`src/rtl/ddr2_tst_pkg.sv`:
```
// Shared encodings for the DDR2 Avalon self-test master: FSM states, pattern
// selects, the 0xA5 fill byte and the error-counter width.
package ddr2_tst_pkg;

    typedef enum logic [2:0] {
        ST_IDLE,
        ST_WAIT_CAL,
        ST_WR_BURST,
        ST_RD_CMD,
        ST_RD_DATA,
        ST_DONE,
        ST_FAIL
    } tst_state_t;

    localparam logic [1:0] PAT_ADDR     = 2'd0;
    localparam logic [1:0] PAT_WALK1    = 2'd1;
    localparam logic [1:0] PAT_XOR_A5   = 2'd2;
    localparam logic [1:0] PAT_INV_ADDR = 2'd3;

    localparam logic [7:0] FILL_BYTE = 8'hA5;
    localparam int         ERR_W     = 16;

endpackage

```
`src/rtl/ddr2_pat_gen.sv`:
```
// Expected/write data for one word: purely combinational, zero latency.
// No flow control; shared by the write path and the read-compare path.
module ddr2_pat_gen
    import ddr2_tst_pkg::*;
#(
    parameter int DATA_W = 64,
    parameter int ADDR_W = 24,
    parameter int IDX_W  = 11
) (
    input  logic [1:0]        pattern_sel,
    input  logic [ADDR_W-1:0] addr,
    input  logic [IDX_W-1:0]  idx,
    output logic [DATA_W-1:0] data
);

    logic [DATA_W-1:0] addr_ext;
    logic [DATA_W-1:0] walk;

    always_comb begin
        // The size cast zero-extends or truncates the word address to the bus width.
        addr_ext = DATA_W'(addr);
        walk     = DATA_W'(1) << (32'(idx) % 32'(DATA_W));
        case (pattern_sel)
            PAT_WALK1:    data = walk;
            PAT_XOR_A5:   data = addr_ext ^ {(DATA_W/8){FILL_BYTE}};
            PAT_INV_ADDR: data = ~addr_ext;
            default:      data = addr_ext;
        endcase
    end

endmodule

```
`src/rtl/ddr2_avl_tester.sv`:
```
// Write-then-read-back BIST master for the UniPHY Avalon port; first write beat 2 cycles after start.
// Holds command/beat stable while avl_ready=0; aborts after TIMEOUT stall cycles.
module ddr2_avl_tester
    import ddr2_tst_pkg::*;
#(
    parameter int DATA_W     = 64,
    parameter int ADDR_W     = 24,
    parameter int BURST_W    = 3,
    parameter int BURST_LEN  = 4,
    parameter int START_ADDR = 0,
    parameter int NUM_WORDS  = 1024,
    parameter int TIMEOUT    = 5000
) (
    input  logic                CLK,
    input  logic                nRST,
    input  logic                start,
    input  logic [1:0]          pattern_sel,
    input  logic                avl_ready,
    output logic                avl_burstbegin,
    output logic [ADDR_W-1:0]   avl_addr,
    input  logic                avl_rdata_valid,
    input  logic [DATA_W-1:0]   avl_rdata,
    output logic [DATA_W-1:0]   avl_wdata,
    output logic [DATA_W/8-1:0] avl_be,
    output logic                avl_read_req,
    output logic                avl_write_req,
    output logic [BURST_W-1:0]  avl_size,
    input  logic                local_init_done,
    input  logic                local_cal_success,
    input  logic                local_cal_fail,
    output logic                busy,
    output logic                done,
    output logic                pass,
    output logic [ERR_W-1:0]    err_count,
    output logic [ADDR_W-1:0]   first_err_addr,
    output logic                timeout_err
);

    localparam int                 IDX_W     = $clog2(NUM_WORDS + 1);
    localparam int                 STALL_W   = $clog2(TIMEOUT + 1);
    localparam logic [BURST_W-1:0] LAST_BEAT = BURST_W'(BURST_LEN - 1);
    localparam logic [IDX_W-1:0]   LAST_IDX  = IDX_W'(NUM_WORDS - BURST_LEN);

    tst_state_t state, state_nxt;

    logic [ADDR_W-1:0]  burst_addr;
    logic [IDX_W-1:0]   word_idx;
    logic [BURST_W-1:0] beat;
    logic [STALL_W-1:0] stall_cnt;
    logic [1:0]         pat_q;
    logic [ADDR_W-1:0]  cur_addr;
    logic [IDX_W-1:0]   cur_idx;
    logic [DATA_W-1:0]  pat_data;

    logic go, wr_acc, rd_acc, rd_beat, beat_adv;
    logic last_beat, last_burst, stalling, stall_hit;

    assign go         = start && (state == ST_IDLE || state == ST_DONE || state == ST_FAIL);
    assign wr_acc     = (state == ST_WR_BURST) && avl_ready;
    assign rd_acc     = (state == ST_RD_CMD) && avl_ready;
    assign rd_beat    = (state == ST_RD_DATA) && avl_rdata_valid;
    assign beat_adv   = wr_acc || rd_beat;
    assign last_beat  = (beat == LAST_BEAT);
    assign last_burst = (word_idx == LAST_IDX);
    assign stalling   = ((state == ST_WR_BURST || state == ST_RD_CMD) && !avl_ready) ||
                        ((state == ST_RD_DATA) && !avl_rdata_valid);
    assign stall_hit  = stalling && (stall_cnt == STALL_W'(TIMEOUT - 1));

    assign cur_addr = burst_addr + ADDR_W'(beat);
    assign cur_idx  = word_idx + IDX_W'(beat);

    ddr2_pat_gen #(
        .DATA_W (DATA_W),
        .ADDR_W (ADDR_W),
        .IDX_W  (IDX_W)
    ) u_pat_gen (
        .pattern_sel (pat_q),
        .addr        (cur_addr),
        .idx         (cur_idx),
        .data        (pat_data)
    );

    always_ff @(posedge CLK or negedge nRST) begin
        if (!nRST) state <= ST_IDLE;
        else       state <= state_nxt;
    end

    always_comb begin
        state_nxt      = state;
        busy           = 1'b0;
        done           = 1'b0;
        pass           = 1'b0;
        avl_write_req  = 1'b0;
        avl_read_req   = 1'b0;
        avl_burstbegin = 1'b0;
        avl_addr       = '0;
        avl_size       = '0;
        avl_wdata      = '0;
        avl_be         = '0;
        case (state)
            ST_IDLE: begin
                if (start) state_nxt = ST_WAIT_CAL;
            end
            ST_WAIT_CAL: begin
                busy = 1'b1;
                if (local_cal_fail)                             state_nxt = ST_FAIL;
                else if (local_init_done && local_cal_success)  state_nxt = ST_WR_BURST;
            end
            ST_WR_BURST: begin
                busy           = 1'b1;
                avl_write_req  = 1'b1;
                avl_burstbegin = (beat == '0);
                avl_addr       = burst_addr;
                avl_size       = BURST_W'(BURST_LEN);
                avl_wdata      = pat_data;
                avl_be         = '1;
                if (stall_hit)                                 state_nxt = ST_FAIL;
                else if (wr_acc && last_beat && last_burst)    state_nxt = ST_RD_CMD;
            end
            ST_RD_CMD: begin
                busy           = 1'b1;
                avl_read_req   = 1'b1;
                avl_burstbegin = 1'b1;
                avl_addr       = burst_addr;
                avl_size       = BURST_W'(BURST_LEN);
                if (stall_hit)   state_nxt = ST_FAIL;
                else if (rd_acc) state_nxt = ST_RD_DATA;
            end
            ST_RD_DATA: begin
                busy = 1'b1;
                if (stall_hit)                  state_nxt = ST_FAIL;
                else if (rd_beat && last_beat)  state_nxt = last_burst ? ST_DONE : ST_RD_CMD;
            end
            ST_DONE: begin
                done = 1'b1;
                pass = (err_count == '0);
                if (start) state_nxt = ST_WAIT_CAL;
            end
            ST_FAIL: begin
                done = 1'b1;
                if (start) state_nxt = ST_WAIT_CAL;
            end
            default: state_nxt = ST_IDLE;
        endcase
    end

    always_ff @(posedge CLK or negedge nRST) begin
        if (!nRST) begin
            burst_addr     <= '0;
            word_idx       <= '0;
            beat           <= '0;
            stall_cnt      <= '0;
            pat_q          <= '0;
            err_count      <= '0;
            first_err_addr <= '0;
            timeout_err    <= 1'b0;
        end else if (go) begin
            burst_addr     <= ADDR_W'(START_ADDR);
            word_idx       <= '0;
            beat           <= '0;
            stall_cnt      <= '0;
            pat_q          <= pattern_sel;
            err_count      <= '0;
            first_err_addr <= '0;
            timeout_err    <= 1'b0;
        end else begin
            stall_cnt <= stalling ? stall_cnt + STALL_W'(1) : '0;
            if (stall_hit) timeout_err <= 1'b1;

            // err_count saturates, so zero means no mismatch has been seen yet.
            if (rd_beat && (pat_data != avl_rdata)) begin
                if (err_count != '1) err_count <= err_count + ERR_W'(1);
                if (err_count == '0) first_err_addr <= cur_addr;
            end

            if (beat_adv) begin
                beat <= last_beat ? '0 : beat + BURST_W'(1);
                if (last_beat && last_burst) begin
                    burst_addr <= ADDR_W'(START_ADDR);
                    word_idx   <= '0;
                end else if (last_beat) begin
                    burst_addr <= burst_addr + ADDR_W'(BURST_LEN);
                    word_idx   <= word_idx + IDX_W'(BURST_LEN);
                end
            end
        end
    end

endmodule
```
`config.mk`:
```
export PLATFORM = ihp-sg13g2
export DESIGN_NAME = ddr2_avl_tester
export DESIGN_NICKNAME = d
export VERILOG_FILES = /design/src/rtl/ddr2_tst_pkg.sv /design/src/rtl/ddr2_pat_gen.sv /design/src/rtl/ddr2_avl_tester.sv
export SDC_FILE = /design/constraint.sdc
export NUM_CORES = 1
export LEC_CHECK = 0
export BUFFER_PORTS_ARGS = -buffer_cell sg13g2_buf_1
export CORE_ASPECT_RATIO = 0.9
export CORE_MARGIN = 24
export CORE_UTILIZATION = 62
export CTS_BUF_LIST = sg13g2_buf_16
export CTS_CLUSTER_DIAMETER = 80
export DETAILED_ROUTE_END_ITERATION = 12
export PLACE_DENSITY = 0.95
export SYNTH_ARGS = -nofsm -noshare
export SYNTH_HDL_FRONTEND = slang
export SYNTH_SLANG_ARGS = --single-unit
export TNS_END_PERCENT = 10
```
`constraint.sdc`:
```
create_clock -name CLK -period 7.3 [get_ports CLK]
set_input_delay 0.73 -clock CLK [delete_from_list [all_inputs] [get_ports CLK]]
set_output_delay 0.73 -clock CLK [all_outputs]
set_load 0.005 [all_outputs]
```
**Yosys cells after proc, flatten, opt, wreduce, memory -nomap -nowiden**

Index checks and enable logic that the tools add are counted.
Widths: inputs -> output; s select.

- Bits of input ports: 74
- Register bits: 97
- Logic and storage cells: 118

- Reductions and logical operators: 37
- Add/subtract/negate cells: 7
- Bitwise gates (word level): 2
- Equal/unequal tests: 19
- Muxes and demuxes: 43
- Shift operators: 1

Operators with widths:

| kind | count |
|---|---|
| $mux 24 | 8 |
| $pmux 64 s3 | 1 |
| $mux 64 | 1 |
| $ne 64x64->1 | 1 |
| $not 24->64 | 1 |
| $shl 1x6->64 const A | 1 |
| $mux 16 | 3 |
| $mux 11 | 4 |
| $mux 3 | 14 |
| $not 12->32 | 1 |
| $mux 13 | 2 |
| $add 24x3->24 | 1 |
| $add 24x3->24 const B | 1 |
| $add 16x1->16 const B | 1 |
| $logic_not 16->1 | 1 |
| $ne 16x16->1 const B | 1 |
| $pmux 3 s5 | 1 |
| $add 13x1->13 const B | 1 |
| $eq 13x13->1 const B | 1 |
| $logic_and 1x1->1 | 13 |
| $add 11x3->11 const B | 1 |
| $eq 11x10->1 const B | 1 |
| $reduce_bool 2->1 | 5 |
| $eq 3x2->1 const B | 3 |
| other kinds (21) | 41 |

**Depth between registers and ports, before layout**

Gate-level depths: netlist of run 1.

- Word-level depth: 7
- Gate-level depth with buffers: 17

**By module**

A second synthesis of run 1 with hierarchy kept.

- Cell total of the unflattened synthesis: 953
- Area, all modules: 13,582.4 µm²

Modules (own cells, without submodules):

| module | seq. area each (µm²) | instances | area each (µm²) | cells each |
|---|---|---|---|---|
| ddr2_avl_tester | 4,556.0 | 1 | 11,960.4 | 796 |
| ddr2_pat_gen | 0.0 | 1 | 1,622.1 | 157 |

**Least setup slack after synthesis of run 1**

No wires, ideal clock.

- Kind: flip-flop to flip-flop
- From: register burst_addr[4]
- To: register first_err_addr[10]
- Required time: 7.178 ns
- Setup time: 0.122 ns
- Stages on the path, launching flop included: 16
- Buffers on the path: 5
- Slack: 4.999 ns
- Period minus slack after synthesis: 2.301 ns
- Data arrival time: 2.178 ns
- Cell sequence: dfrbpq_1 > buf_8 > nand4_1 > buf_4 > nor4_2 > mux2_1 > a221oi_1 > xor2_1 > nand4_1 > nor4_1 > nand4_1 > buf_4 > o21ai_1 > buf_8 > buf_16 > mux2_1

- Cells in the longest elaborated chain, start to end: 7
- Elaborated cells between the ends (all ways): 11
- Classes of those cells: add/sub: 1; eq/ne: 1; mux: 4; bitwise: 2; reduce/logical: 3

Ends and longest elaborated chain:

| element | RTL line | text |
|---|---|---|
| start, declared | ddr2_avl_tester.sv:46 | `logic [ADDR_W-1:0] burst_addr;` |
| start signal, assigned | ddr2_avl_tester.sv:158 | `burst_addr <= ADDR_W'(START_ADDR);` |
| start signal, assigned | ddr2_avl_tester.sv:179 | `burst_addr <= ADDR_W'(START_ADDR);` |
| start signal, assigned | ddr2_avl_tester.sv:182 | `burst_addr <= burst_addr + ADDR_W'(BURST_LEN);` |
| $add 24x3->24 (*) | ddr2_avl_tester.sv:69 | `assign cur_addr = burst_addr + ADDR_W'(beat);` |
| $not 24->64 or $not 12->32 (tied branches) | n/a |  |
| $pmux 64 s3 | ddr2_pat_gen.sv:23 | `case (pattern_sel)` |
| $ne 64x64->1 | ddr2_avl_tester.sv:171 | `if (rd_beat && (pat_data != avl_rdata)) begin` |
| $logic_and 1x1->1 | ddr2_avl_tester.sv:171 |  |
| $reduce_bool 2->1 (no line) | n/a |  |
| $reduce_and 2->1 (no line) | n/a |  |
| end signal, assigned | ddr2_avl_tester.sv:173 | `if (err_count == '0) first_err_addr <= cur_addr;` |
| end, declared | ddr2_avl_tester.sv:35 | `output logic [ADDR_W-1:0] first_err_addr,` |

Every way passes the cells marked *; elsewhere a longest branch is shown, timed or not. The select of a mux whose other input is x is not followed.
A chain may end at the register's enable or synchronous reset.

**Worst setup path after layout of run 1**

- From: register burst_addr[4]
- To: register first_err_addr[9]

The elaborated chain is that of the path after synthesis.

==> results_tabular.tex, run 1 <==
\begin{tabular}{lr}
\hline
Metric & Value \\
\hline
\multicolumn{2}{l}{\textbf{Status}} \\
Run status & complete, but fails checks \\
Failing checks & fanout limit \\
\multicolumn{2}{l}{\textbf{Global route}} \\
GRT Resource Usage Total & 0.144 \\
Via count of the first global-routing pass & 9788 \\
Global-route wire length before repair & 70.4 mm \\
Largest net degree at the start of global routing & 17 \\
Number of antenna violations at the first check in global routing & 0 \\
GR Overflow Total & 0 \\
\multicolumn{2}{l}{\textbf{Worst setup path}} \\
Critical-path cell list & nand4\_1 > buf\_1 > nor4\_2 > nand4\_1 > nand2\_2 > a21o\_2 > a221oi\_1 > nor4\_2 > nand4\_1 > o21ai\_1 > buf\_1 > mux2\_1 \\
Reg2Reg Setup Slack & 3.75 ns \\
CP endpoint kind & flop \\
Startpoint types & flop \\
Slowest stage cell on the critical path & sg13g2\_o21ai\_1 \\
Worst EP arrival & 3.65 ns \\
Delay of the slowest cell on the worst path & 0.48 ns \\
Cell type group with the largest total delay on the critical path & simple AND/OR/NAND/NOR gates \\
Worst path buffer plus inverter count & 2 \\
Biggest fanout along the worst timing path & 8 \\
Launch point of the critical path & burst\_addr[4] \\
Depth of the worst register-to-register path & 12 \\
Type of the worst setup path & reg2reg \\
End of the worst register-to-register path & first\_err\_addr[9] \\
Worst path most repeated cell & sg13g2\_nand4\_1 \\
Critical R2R Launch & burst\_addr[4] \\
Critical Path RT & 7.39 ns \\
\multicolumn{2}{l}{\textbf{Clock tree}} \\
Maximum buffer depth of the clock tree & 2 \\
Insertion delay of the later-clocked pin in the worst-skew pair & 0.22 ns \\
Total number of H-tree levels & 4 \\
Number of buffers created by CTS & 17 \\
TritonCTS clock tree & done \\
Post-cts gate resize count & 0 \\
CTS sink cnt & 93 \\
Number of post-CTS setup repair buffers & 0 \\
Root buffer cell & sg13g2\_buf\_16 \\
Cts hold-fix bufs & 0 \\
Clock slew at reported path FFs & 0.03 ns \\
\multicolumn{2}{l}{\textbf{STA}} \\
RSZ-0062 raised after global routing & no \\
Worst relative slew slack & 0.794 \\
Maximum clock rate & 281 MHz \\
Final setup skew & 0.00904 ns \\
Tightest hold margin & 0.275 ns \\
Final Hold Viols & 0 \\
Shortest clock period the worst path allows after layout & 3.55 ns \\
Final sum of negative setup slack & 0 ns \\
Final setup fails & 0 \\
Pins over their fanout limit & 1 \\
Slew at the pin closest to its max-slew limit & 0.517 ns \\
Max Slew Vio Count & 0 \\
Period utilization & 0.487 \\
\multicolumn{2}{l}{\textbf{Placement}} \\
Global placer's final weighted congestion & 0.656 \\
Cell count after placement & 1410 \\
Total placed instance area & 16800 um\^{}2 \\
Estimated wirelength of the detail-placed design & 37.1 mm \\
Port-buffer cells & 215 \\
\multicolumn{2}{l}{\textbf{Die}} \\
Number of standard-cell rows in the floorplan & 39 \\
Die area & 42600 um\^{}2 \\
Number of well-tap cells placed & 0 \\
Effective utilization at floorplan & 0.634 \\
Area of the placeable core & 24600 um\^{}2 \\
Height of the chip & 198 um \\
Io pins & 220 \\
Die span in x & 215 um \\
\multicolumn{2}{l}{\textbf{Hold path}} \\
Min-Delay Path Class & reg2reg \\
Hold Startpoint & word\_idx[10] \\
Min-Delay Endpoint & word\_idx[10] \\
Worst Hold Path Cells & 2 \\
\multicolumn{2}{l}{\textbf{Yosys}} \\
Count of synthesis-stage warnings from yosys & 1 \\
Post-synthesis cell area & 15600 um\^{}2 \\
Gate count after technology mapping & 1209 \\
Number of synthesized register bits & 93 \\
Count of cell types in the netlist & 36 \\
Synthesized area per cell & 12.9 um\^{}2 \\
Register area share after synthesis & 0.293 \\
\multicolumn{2}{l}{\textbf{Power}} \\
Total internal power & 1.38 mW \\
Proportion of total power due to net switching & 0.355 \\
Worst-case vdd ir drop & 9.39 mV \\
Switch Pwr & 0.759 mW \\
Share of power burned in the clock network & 0.234 \\
Areal power density over the cells & 122 nW/um\^{}2 \\
Combinational share of power & 0.386 \\
Register share of total power & 0.379 \\
Static leakage & 557 nW \\
\multicolumn{2}{l}{\textbf{Finish}} \\
Count of inserted antenna diode cells & 0 \\
Finished Layout Cells & 1430 \\
Fin nets & 1503 \\
Ratio of cells with drive above 1 in the final layout & 0.0196 \\
Cell area after layout & 17600 um\^{}2 \\
Post-route core utilization & 0.716 \\
Area added between synthesis and finish & 12.9\% \\
\multicolumn{2}{l}{\textbf{Drt}} \\
DR iter-0 viols & 1538 \\
Total number of vias & 10.5k \\
\# DRC & 0 \\
Count of antenna-violating nets left after detailed routing & 0 \\
Wire length reported by the detailed router & 47.3 mm \\
Wire length per cell after detailed routing & 33.1 um \\
1st-pass router iterations & 5 \\
Post-DR vias/cell & 7.33 \\
\multicolumn{2}{l}{\textbf{Run}} \\
\# Max-Cap Violations & 0 \\
\hline
\end{tabular}
-- power by group through the flow --
stage / clock, mW / combinational [mW] / sequential, mW
finish: 0.500 / 0.826 / 0.811
global route: 0.519 / 0.891 / 0.814
CTS: 0.499 / 0.796 / 0.809
detailed placement: 0 / 0.781 / 0.812
global placement: 0 / 0.761 / 0.809
floorplan: 0 / 0.544 / 0.789
-- worst reg2reg max path: stages, from the launching register on --
cell and delay (ns):
sg13g2_dfrbpq_1 0.27, sg13g2_nand4_1 0.28, sg13g2_buf_1 0.22, sg13g2_nor4_2 0.43, sg13g2_nand4_1 0.36, sg13g2_nand2_2 0.14, sg13g2_a21o_2 0.14, sg13g2_a221oi_1 0.10
sg13g2_nor4_2 0.17, sg13g2_nand4_1 0.32, sg13g2_o21ai_1 0.48, sg13g2_buf_1 0.30, sg13g2_mux2_1 0.22
-- cell usage after synthesis --
master,count,share of area
sg13g2_buf_1,96,0.045
sg13g2_inv_1,47,0.016
sg13g2_nor4_2,3,0.0042
sg13g2_and3_1,18,0.015
sg13g2_nand3_1,54,0.031
sg13g2_nor4_1,34,0.024
sg13g2_a21o_2,1,0.00093
sg13g2_or3_1,2,0.0016
sg13g2_or4_1,5,0.0047
sg13g2_nand2b_1,14,0.0082
sg13g2_a22oi_1,11,0.0077
sg13g2_xnor2_1,42,0.039
sg13g2_dfrbpq_1,93,0.29
sg13g2_buf_4,8,0.0075
sg13g2_or2_1,11,0.0064
sg13g2_and4_1,21,0.020
sg13g2_buf_2,18,0.010
sg13g2_nand2_1,95,0.044
sg13g2_inv_2,1,0.00047
sg13g2_o21ai_1,92,0.054
sg13g2_a21o_1,10,0.0082
sg13g2_mux2_1,56,0.065
sg13g2_a221oi_1,20,0.019
sg13g2_nor3_2,4,0.0042
sg13g2_tielo,1,0.00047
sg13g2_nand4_1,28,0.020
sg13g2_xor2_1,29,0.027
sg13g2_buf_8,4,0.0061
sg13g2_buf_16,2,0.0058
sg13g2_nand3b_1,9,0.0073
sg13g2_nor2b_1,14,0.0082
sg13g2_a21oi_1,100,0.058
sg13g2_nor2_1,145,0.068
sg13g2_nand2_2,2,0.0014
sg13g2_nor3_1,43,0.025
sg13g2_and2_1,76,0.044
-- worst max-delay path by stage --
| stage | cells past startpoint | slack (ns) | to |
|---|---|---|---|
| floorplan | 15 | 5.00 | first_err_addr[10] |
| global placement | 12 | 4.05 | first_err_addr[12] |
| detailed placement | 12 | 3.87 | first_err_addr[12] |
| CTS | 12 | 3.82 | first_err_addr[12] |
| global route | 12 | 3.49 | first_err_addr[22] |
| finish | 12 | 3.75 | first_err_addr[9] |
-- registers in the layout (all words and copies together), names as in the netlist --
name            flops
word_idx            9
err_count          16
pat_q               2
state               3
first_err_addr     24
beat                3
burst_addr         22
timeout_err         1
stall_cnt          13
-- per-stage QoR --
step	power (mW)	setup slack [ns]
6_report	2.14	3.75
5_1_grt	2.22	3.49
4_1_cts	2.10	3.82
3_5_place_dp	1.59	3.87
3_3_place_gp	1.57	4.05
2_1_floorplan	1.33	5.00
-- metal layers --
layer | routed length, um | track usage | part of all wire | vias up
Metal4 | 6190 | 0.0207 | 0.13 | 118
Metal3 | 21000 | 0.227 | 0.44 | 978
Metal1 | - | - | - | 4662
Metal5 | 828 | 0.00240 | 0.018 | -
Metal2 | 19300 | 0.338 | 0.41 | 4730
-- cells by family (layout without fill, tap and decap cells) --
family          after synthesis  after routing  share of synthesized area
mux                          56             56                     0.0653
buf+inv                     176            394                     0.0915
other cells                   1              4                   0.000466
simple gates                578            578                      0.337
flops                        93             93                      0.293
compound gates              234            234                      0.147
xor+xnor                     71             71                     0.0662
-- area by class of cell --
class	count	area, um^2
Multi-Input combinational cell	939	9580
Fill cell	1048	6970
Sequential cell	93	4560
Timing Repair Buffer	326	2370
Clock buffer	17	771
Inverter	48	263
Tie cell	4	29.0
Clock inverter	3	16.3
-- placed cells by master (no fill, tap or decap), types with 5 or more instances in the layout --
cell             netlist  routed
sg13g2_a22oi_1        11      11
sg13g2_nor2_1        145     145
sg13g2_nor2b_1        14      14
sg13g2_xor2_1         29      29
sg13g2_and4_1         21      21
sg13g2_nand2b_1       14      14
sg13g2_nor4_1         34      34
sg13g2_xnor2_1        42      42
sg13g2_nand4_1        28      28
sg13g2_o21ai_1        92      92
sg13g2_nand3b_1        9       9
sg13g2_mux2_1         56      56
sg13g2_and2_1         76      76
sg13g2_or2_1          11      11
sg13g2_a21oi_1       100     100
sg13g2_and3_1         18      18
sg13g2_inv_1          47      50
sg13g2_a221oi_1       20      20
sg13g2_buf_16          2      17
sg13g2_nand3_1        54      54
sg13g2_or4_1           5       5
sg13g2_nand2_1        95      95
sg13g2_dfrbpq_1       93      93
sg13g2_buf_1          96     326
sg13g2_a21o_1         10      10
sg13g2_nor3_1         43      43
No activity file was read; power rests on OpenSTA's default activity.
==> inputs of run 2 (changes only) <==
--- a/config.mk
+++ b/config.mk
@@ -8,11 +8,11 @@
 export BUFFER_PORTS_ARGS = -buffer_cell sg13g2_buf_1
 export CORE_ASPECT_RATIO = 0.9
 export CORE_MARGIN = 24
-export CORE_UTILIZATION = 62
+export CORE_UTILIZATION = 57
 export CTS_BUF_LIST = sg13g2_buf_16
 export CTS_CLUSTER_DIAMETER = 80
 export DETAILED_ROUTE_END_ITERATION = 12
-export PLACE_DENSITY = 0.95
+export PLACE_DENSITY = 0.92
 export SYNTH_ARGS = -nofsm -noshare
 export SYNTH_HDL_FRONTEND = slang
 export SYNTH_SLANG_ARGS = --single-unit
==> constraint.sdc (replaced) <==
create_clock -name CLK -period 3.6 [get_ports CLK]
set_input_delay 0.36 -clock CLK [delete_from_list [all_inputs] [get_ports CLK]]
set_output_delay 0.36 -clock CLK [all_outputs]
set_load 0.005 [all_outputs]
==> run 2 against run 1 <==
The run still ends with fanout limit unresolved. Worst hold slack better by 0.022 ns. Sequential power is 100% higher. Die area grew 6.7%. Clock skew rose by 0.0098 ns. Sequential share of layout area shrank 0.14 points. Clock-buffer cell count unchanged.
==> results_tabular.tex, run 2 (synthesis gave the netlist of run 1 again) <==
\begin{tabular}{lr}
\hline
Metric & Value \\
\hline
\multicolumn{2}{l}{\textbf{Die}} \\
Die area & 45500 um\^{}2 (was 42600 um\^{}2) \\
Die span in x & 222 um (was 215 um) \\
Number of standard-cell rows in the floorplan & 40 (was 39) \\
Area of the placeable core & 26300 um\^{}2 (was 24600 um\^{}2) \\
Height of the chip & 205 um (was 198 um) \\
Io pins & 220 (unchanged) \\
Number of well-tap cells placed & 0 (unchanged) \\
Effective utilization at floorplan & 0.592 (was 0.634) \\
\multicolumn{2}{l}{\textbf{Clock tree}} \\
Root buffer cell & sg13g2\_buf\_16 (unchanged) \\
Insertion delay of the later-clocked pin in the worst-skew pair & 0.23 ns (was 0.22 ns) \\
Clock slew at reported path FFs & 0.03 ns (about the same) \\
Number of buffers created by CTS & 17 (unchanged) \\
Number of post-CTS setup repair buffers & 0 (unchanged) \\
Cts hold-fix bufs & 0 (unchanged) \\
Maximum buffer depth of the clock tree & 2 (unchanged) \\
Post-cts gate resize count & 0 (unchanged) \\
TritonCTS clock tree & done (unchanged) \\
CTS sink cnt & 93 (unchanged) \\
Total number of H-tree levels & 4 (unchanged) \\
\multicolumn{2}{l}{\textbf{Finish}} \\
Fillers & 1328 (was 1048) \\
Cell area after layout & 17700 um\^{}2 (was 17600 um\^{}2) \\
Most flop-heavy register & first\_err\_addr (unchanged) \\
Fin nets & 1515 (was 1503) \\
Count of inserted antenna diode cells & 0 (unchanged) \\
Number of flip-flops under the largest register name & 24 (unchanged) \\
Highest-count cells in the layout ignoring fill and taps & sg13g2\_buf\_1 (335), sg13g2\_nor2\_1 (145), sg13g2\_a21oi\_1 (100) (was sg13g2\_buf\_1 (326), sg13g2\_nor2\_1 (145), sg13g2\_a21oi\_1 (100)) \\
Area added between synthesis and finish & 13.5\% (was 12.9\%) \\
Registers with the most flip-flops & first\_err\_addr (24), burst\_addr (22), err\_count (16) (unchanged) \\
Leading cell type in the layout, fill and taps excluded & sg13g2\_buf\_1 (unchanged) \\
Ratio of cells with drive above 1 in the final layout & 0.0215 (was 0.0196) \\
\multicolumn{2}{l}{\textbf{Worst setup path}} \\
Startpoint types & flop (unchanged) \\
Worst path buffer plus inverter count & 3 (was 2) \\
Worst EP arrival & 3.47 ns (was 3.65 ns) \\
Cell type group with the largest total delay on the critical path & simple AND/OR/NAND/NOR gates (unchanged) \\
CP endpoint kind & flop (unchanged) \\
Worst path most repeated cell & sg13g2\_nand4\_1 (unchanged) \\
Delay of the slowest cell on the worst path & 0.46 ns (was 0.48 ns) \\
Biggest fanout along the worst timing path & 8 (unchanged) \\
Critical-path cell list & nand4\_1 > nor4\_1 > xor2\_1 > a221oi\_1 > xor2\_1 > nand4\_1 > nor4\_1 > nand4\_1 > buf\_1 > o21ai\_1 > buf\_2 > buf\_2 > mux2\_1 (was nand4\_1 > buf\_1 > nor4\_2 > nand4\_1 > nand2\_2 > a21o\_2 > a221oi\_1 > nor4\_2 > nand4\_1 > o21ai\_1 > buf\_1 > mux2\_1) \\
Critical Path RT & 3.69 ns (was 7.39 ns) \\
Slowest stage cell on the critical path & sg13g2\_nor4\_1 (was sg13g2\_o21ai\_1) \\
Type of the worst setup path & reg2reg (unchanged) \\
\multicolumn{2}{l}{\textbf{STA}} \\
Slew at the pin closest to its max-slew limit & 0.522 ns (was 0.517 ns) \\
Shortest clock period the worst path allows after layout & 3.38 ns (was 3.55 ns) \\
Final setup skew & 0.0188 ns (was 0.00904 ns) \\
Final Hold Viols & 0 (unchanged) \\
Pins over their fanout limit & 1 (unchanged) \\
Fin worst setup slack & 0.218 ns (was 3.75 ns) \\
Final setup fails & 0 (unchanged) \\
RSZ-0062 raised after global routing & no (unchanged) \\
Max Slew Vio Count & 0 (unchanged) \\
Period utilization & 0.940 (was 0.487) \\
Final sum of negative setup slack & 0 ns (unchanged) \\
Worst relative slew slack & 0.792 (was 0.794) \\
Maximum clock rate & 296 MHz (was 281 MHz) \\
\multicolumn{2}{l}{\textbf{Status}} \\
Run status & complete, but fails checks (unchanged) \\
Failing checks & fanout limit (unchanged) \\
\multicolumn{2}{l}{\textbf{Power}} \\
Share of power burned in the clock network & 0.232 (was 0.234) \\
Register share of total power & 0.381 (was 0.379) \\
Total internal power & 2.80 mW (was 1.38 mW) \\
Proportion of total power due to net switching & 0.355 (about the same) \\
Switch Pwr & 1.54 mW (was 0.759 mW) \\
Combinational share of power & 0.387 (was 0.386) \\
Static leakage & 629 nW (was 557 nW) \\
Areal power density over the cells & 245 nW/um\^{}2 (was 122 nW/um\^{}2) \\
Worst-case vdd ir drop & 9.37 mV (was 9.39 mV) \\
\multicolumn{2}{l}{\textbf{Global route}} \\
Global-route wire length before repair & 70.4 mm (about the same) \\
Via count of the first global-routing pass & 9716 (was 9788) \\
Largest net degree at the start of global routing & 17 (unchanged) \\
GR Overflow Total & 0 (unchanged) \\
Number of antenna violations at the first check in global routing & 0 (unchanged) \\
GRT Resource Usage Total & 0.135 (was 0.144) \\
\multicolumn{2}{l}{\textbf{Placement}} \\
Global placer's final weighted congestion & 0.626 (was 0.656) \\
Total placed instance area & 16900 um\^{}2 (was 16800 um\^{}2) \\
Estimated wirelength of the detail-placed design & 38.8 mm (was 37.1 mm) \\
Port-buffer cells & 215 (unchanged) \\
Pre-CTS setup slack & 0.418 ns (was 3.87 ns) \\
\multicolumn{2}{l}{\textbf{Drt}} \\
\# DRC & 0 (unchanged) \\
DR iter-0 viols & 1212 (was 1538) \\
Total number of vias & 10.3k (was 10.5k) \\
Length of routed Metal3 wiring & 21.8 mm (was 21.0 mm) \\
Wire length per cell after detailed routing & 33.2 um (was 33.1 um) \\
Count of antenna-violating nets left after detailed routing & 0 (unchanged) \\
1st-pass router iterations & 6 (was 5) \\
Wire length reported by the detailed router & 47.9 mm (was 47.3 mm) \\
Post-DR vias/cell & 7.16 (was 7.33) \\
Routed Metal4 length & 5.78 mm (was 6.19 mm) \\
Metal2 layer wirelength in the final routing & 19.5 mm (was 19.3 mm) \\
\multicolumn{2}{l}{\textbf{Run}} \\
\# Max-Cap Violations & 0 (unchanged) \\
\multicolumn{2}{l}{\textbf{Hold path}} \\
Min-Delay Path Class & reg2reg (unchanged) \\
\hline
\end{tabular}
-- run 2: final timing paths --
check,endpoint,slack [ns],cells after the start,start
setup / recovery,first_err_addr[16],0.22,13,burst_addr[4]
hold / removal,word_idx[10],0.30,2,word_idx[10]
setup reg to reg,first_err_addr[16],0.22,13,burst_addr[4]
hold reg to reg,word_idx[10],0.30,2,word_idx[10]
max in group asynchronous,first_err_addr[17],2.34,4,nRST
min in group asynchronous,stall_cnt[0],0.46,1,nRST
-- run 2: final cells by class --
| cell class | count | area, um^2 | area share |
|---|---|---|---|
| multi-input cells | 939 | 9580 | 0.542 |
| inverters | 48 | 263 | 0.0149 |
| flip-flops and latches | 93 | 4560 | 0.258 |
| repair buffers | 338 | 2460 | 0.139 |
| clock inverters | 3 | 16.3 | 0.000924 |
| clock buffers | 17 | 771 | 0.0436 |
| tie cells | 4 | 29.0 | 0.00164 |
-- run 2: worst register-to-register path, stage delays in order, from the launching register on --
cell	delay, ns
sg13g2_dfrbpq_1	0.27
sg13g2_nand4_1	0.43
sg13g2_nor4_1	0.46
sg13g2_xor2_1	0.19
sg13g2_a221oi_1	0.26
sg13g2_xor2_1	0.17
sg13g2_nand4_1	0.14
sg13g2_nor4_1	0.23
sg13g2_nand4_1	0.14
sg13g2_buf_1	0.18
sg13g2_o21ai_1	0.22
sg13g2_buf_2	0.19
sg13g2_buf_2	0.17
sg13g2_mux2_1	0.20
-- run 2: power by group through the flow --
stage          Combinational, mW  Sequential (mW)  Clock (mW)
6_report                    1.68             1.65        1.01
5_1_grt                     1.80             1.66        1.05
4_1_cts                     1.62             1.65        1.01
3_5_place_dp                1.60             1.65           0
3_3_place_gp                1.55             1.65           0
2_1_floorplan               1.10             1.60           0
-- run 2: through the flow --
stage	utilization	power, mW	std cells	hold WS [ns]
2_1_floorplan	-	2.70	1212	0.247
3_3_place_gp	0.643	3.20	1422	0.255
3_5_place_dp	0.643	3.25	1422	0.291
4_1_cts	0.673	4.27	1442	0.296
5_1_grt	0.673	4.51	1442	0.262
6_report	0.673	4.33	1442	0.297
-- run 2: routing by layer --
layer   vias to the layer above  GRT usage  share of wire
Metal5                        -    0.00309          0.017
Metal4                       94     0.0183           0.12
Metal3                      898      0.218           0.46
Metal2                     4644      0.313           0.41
Metal1                     4687          -              -
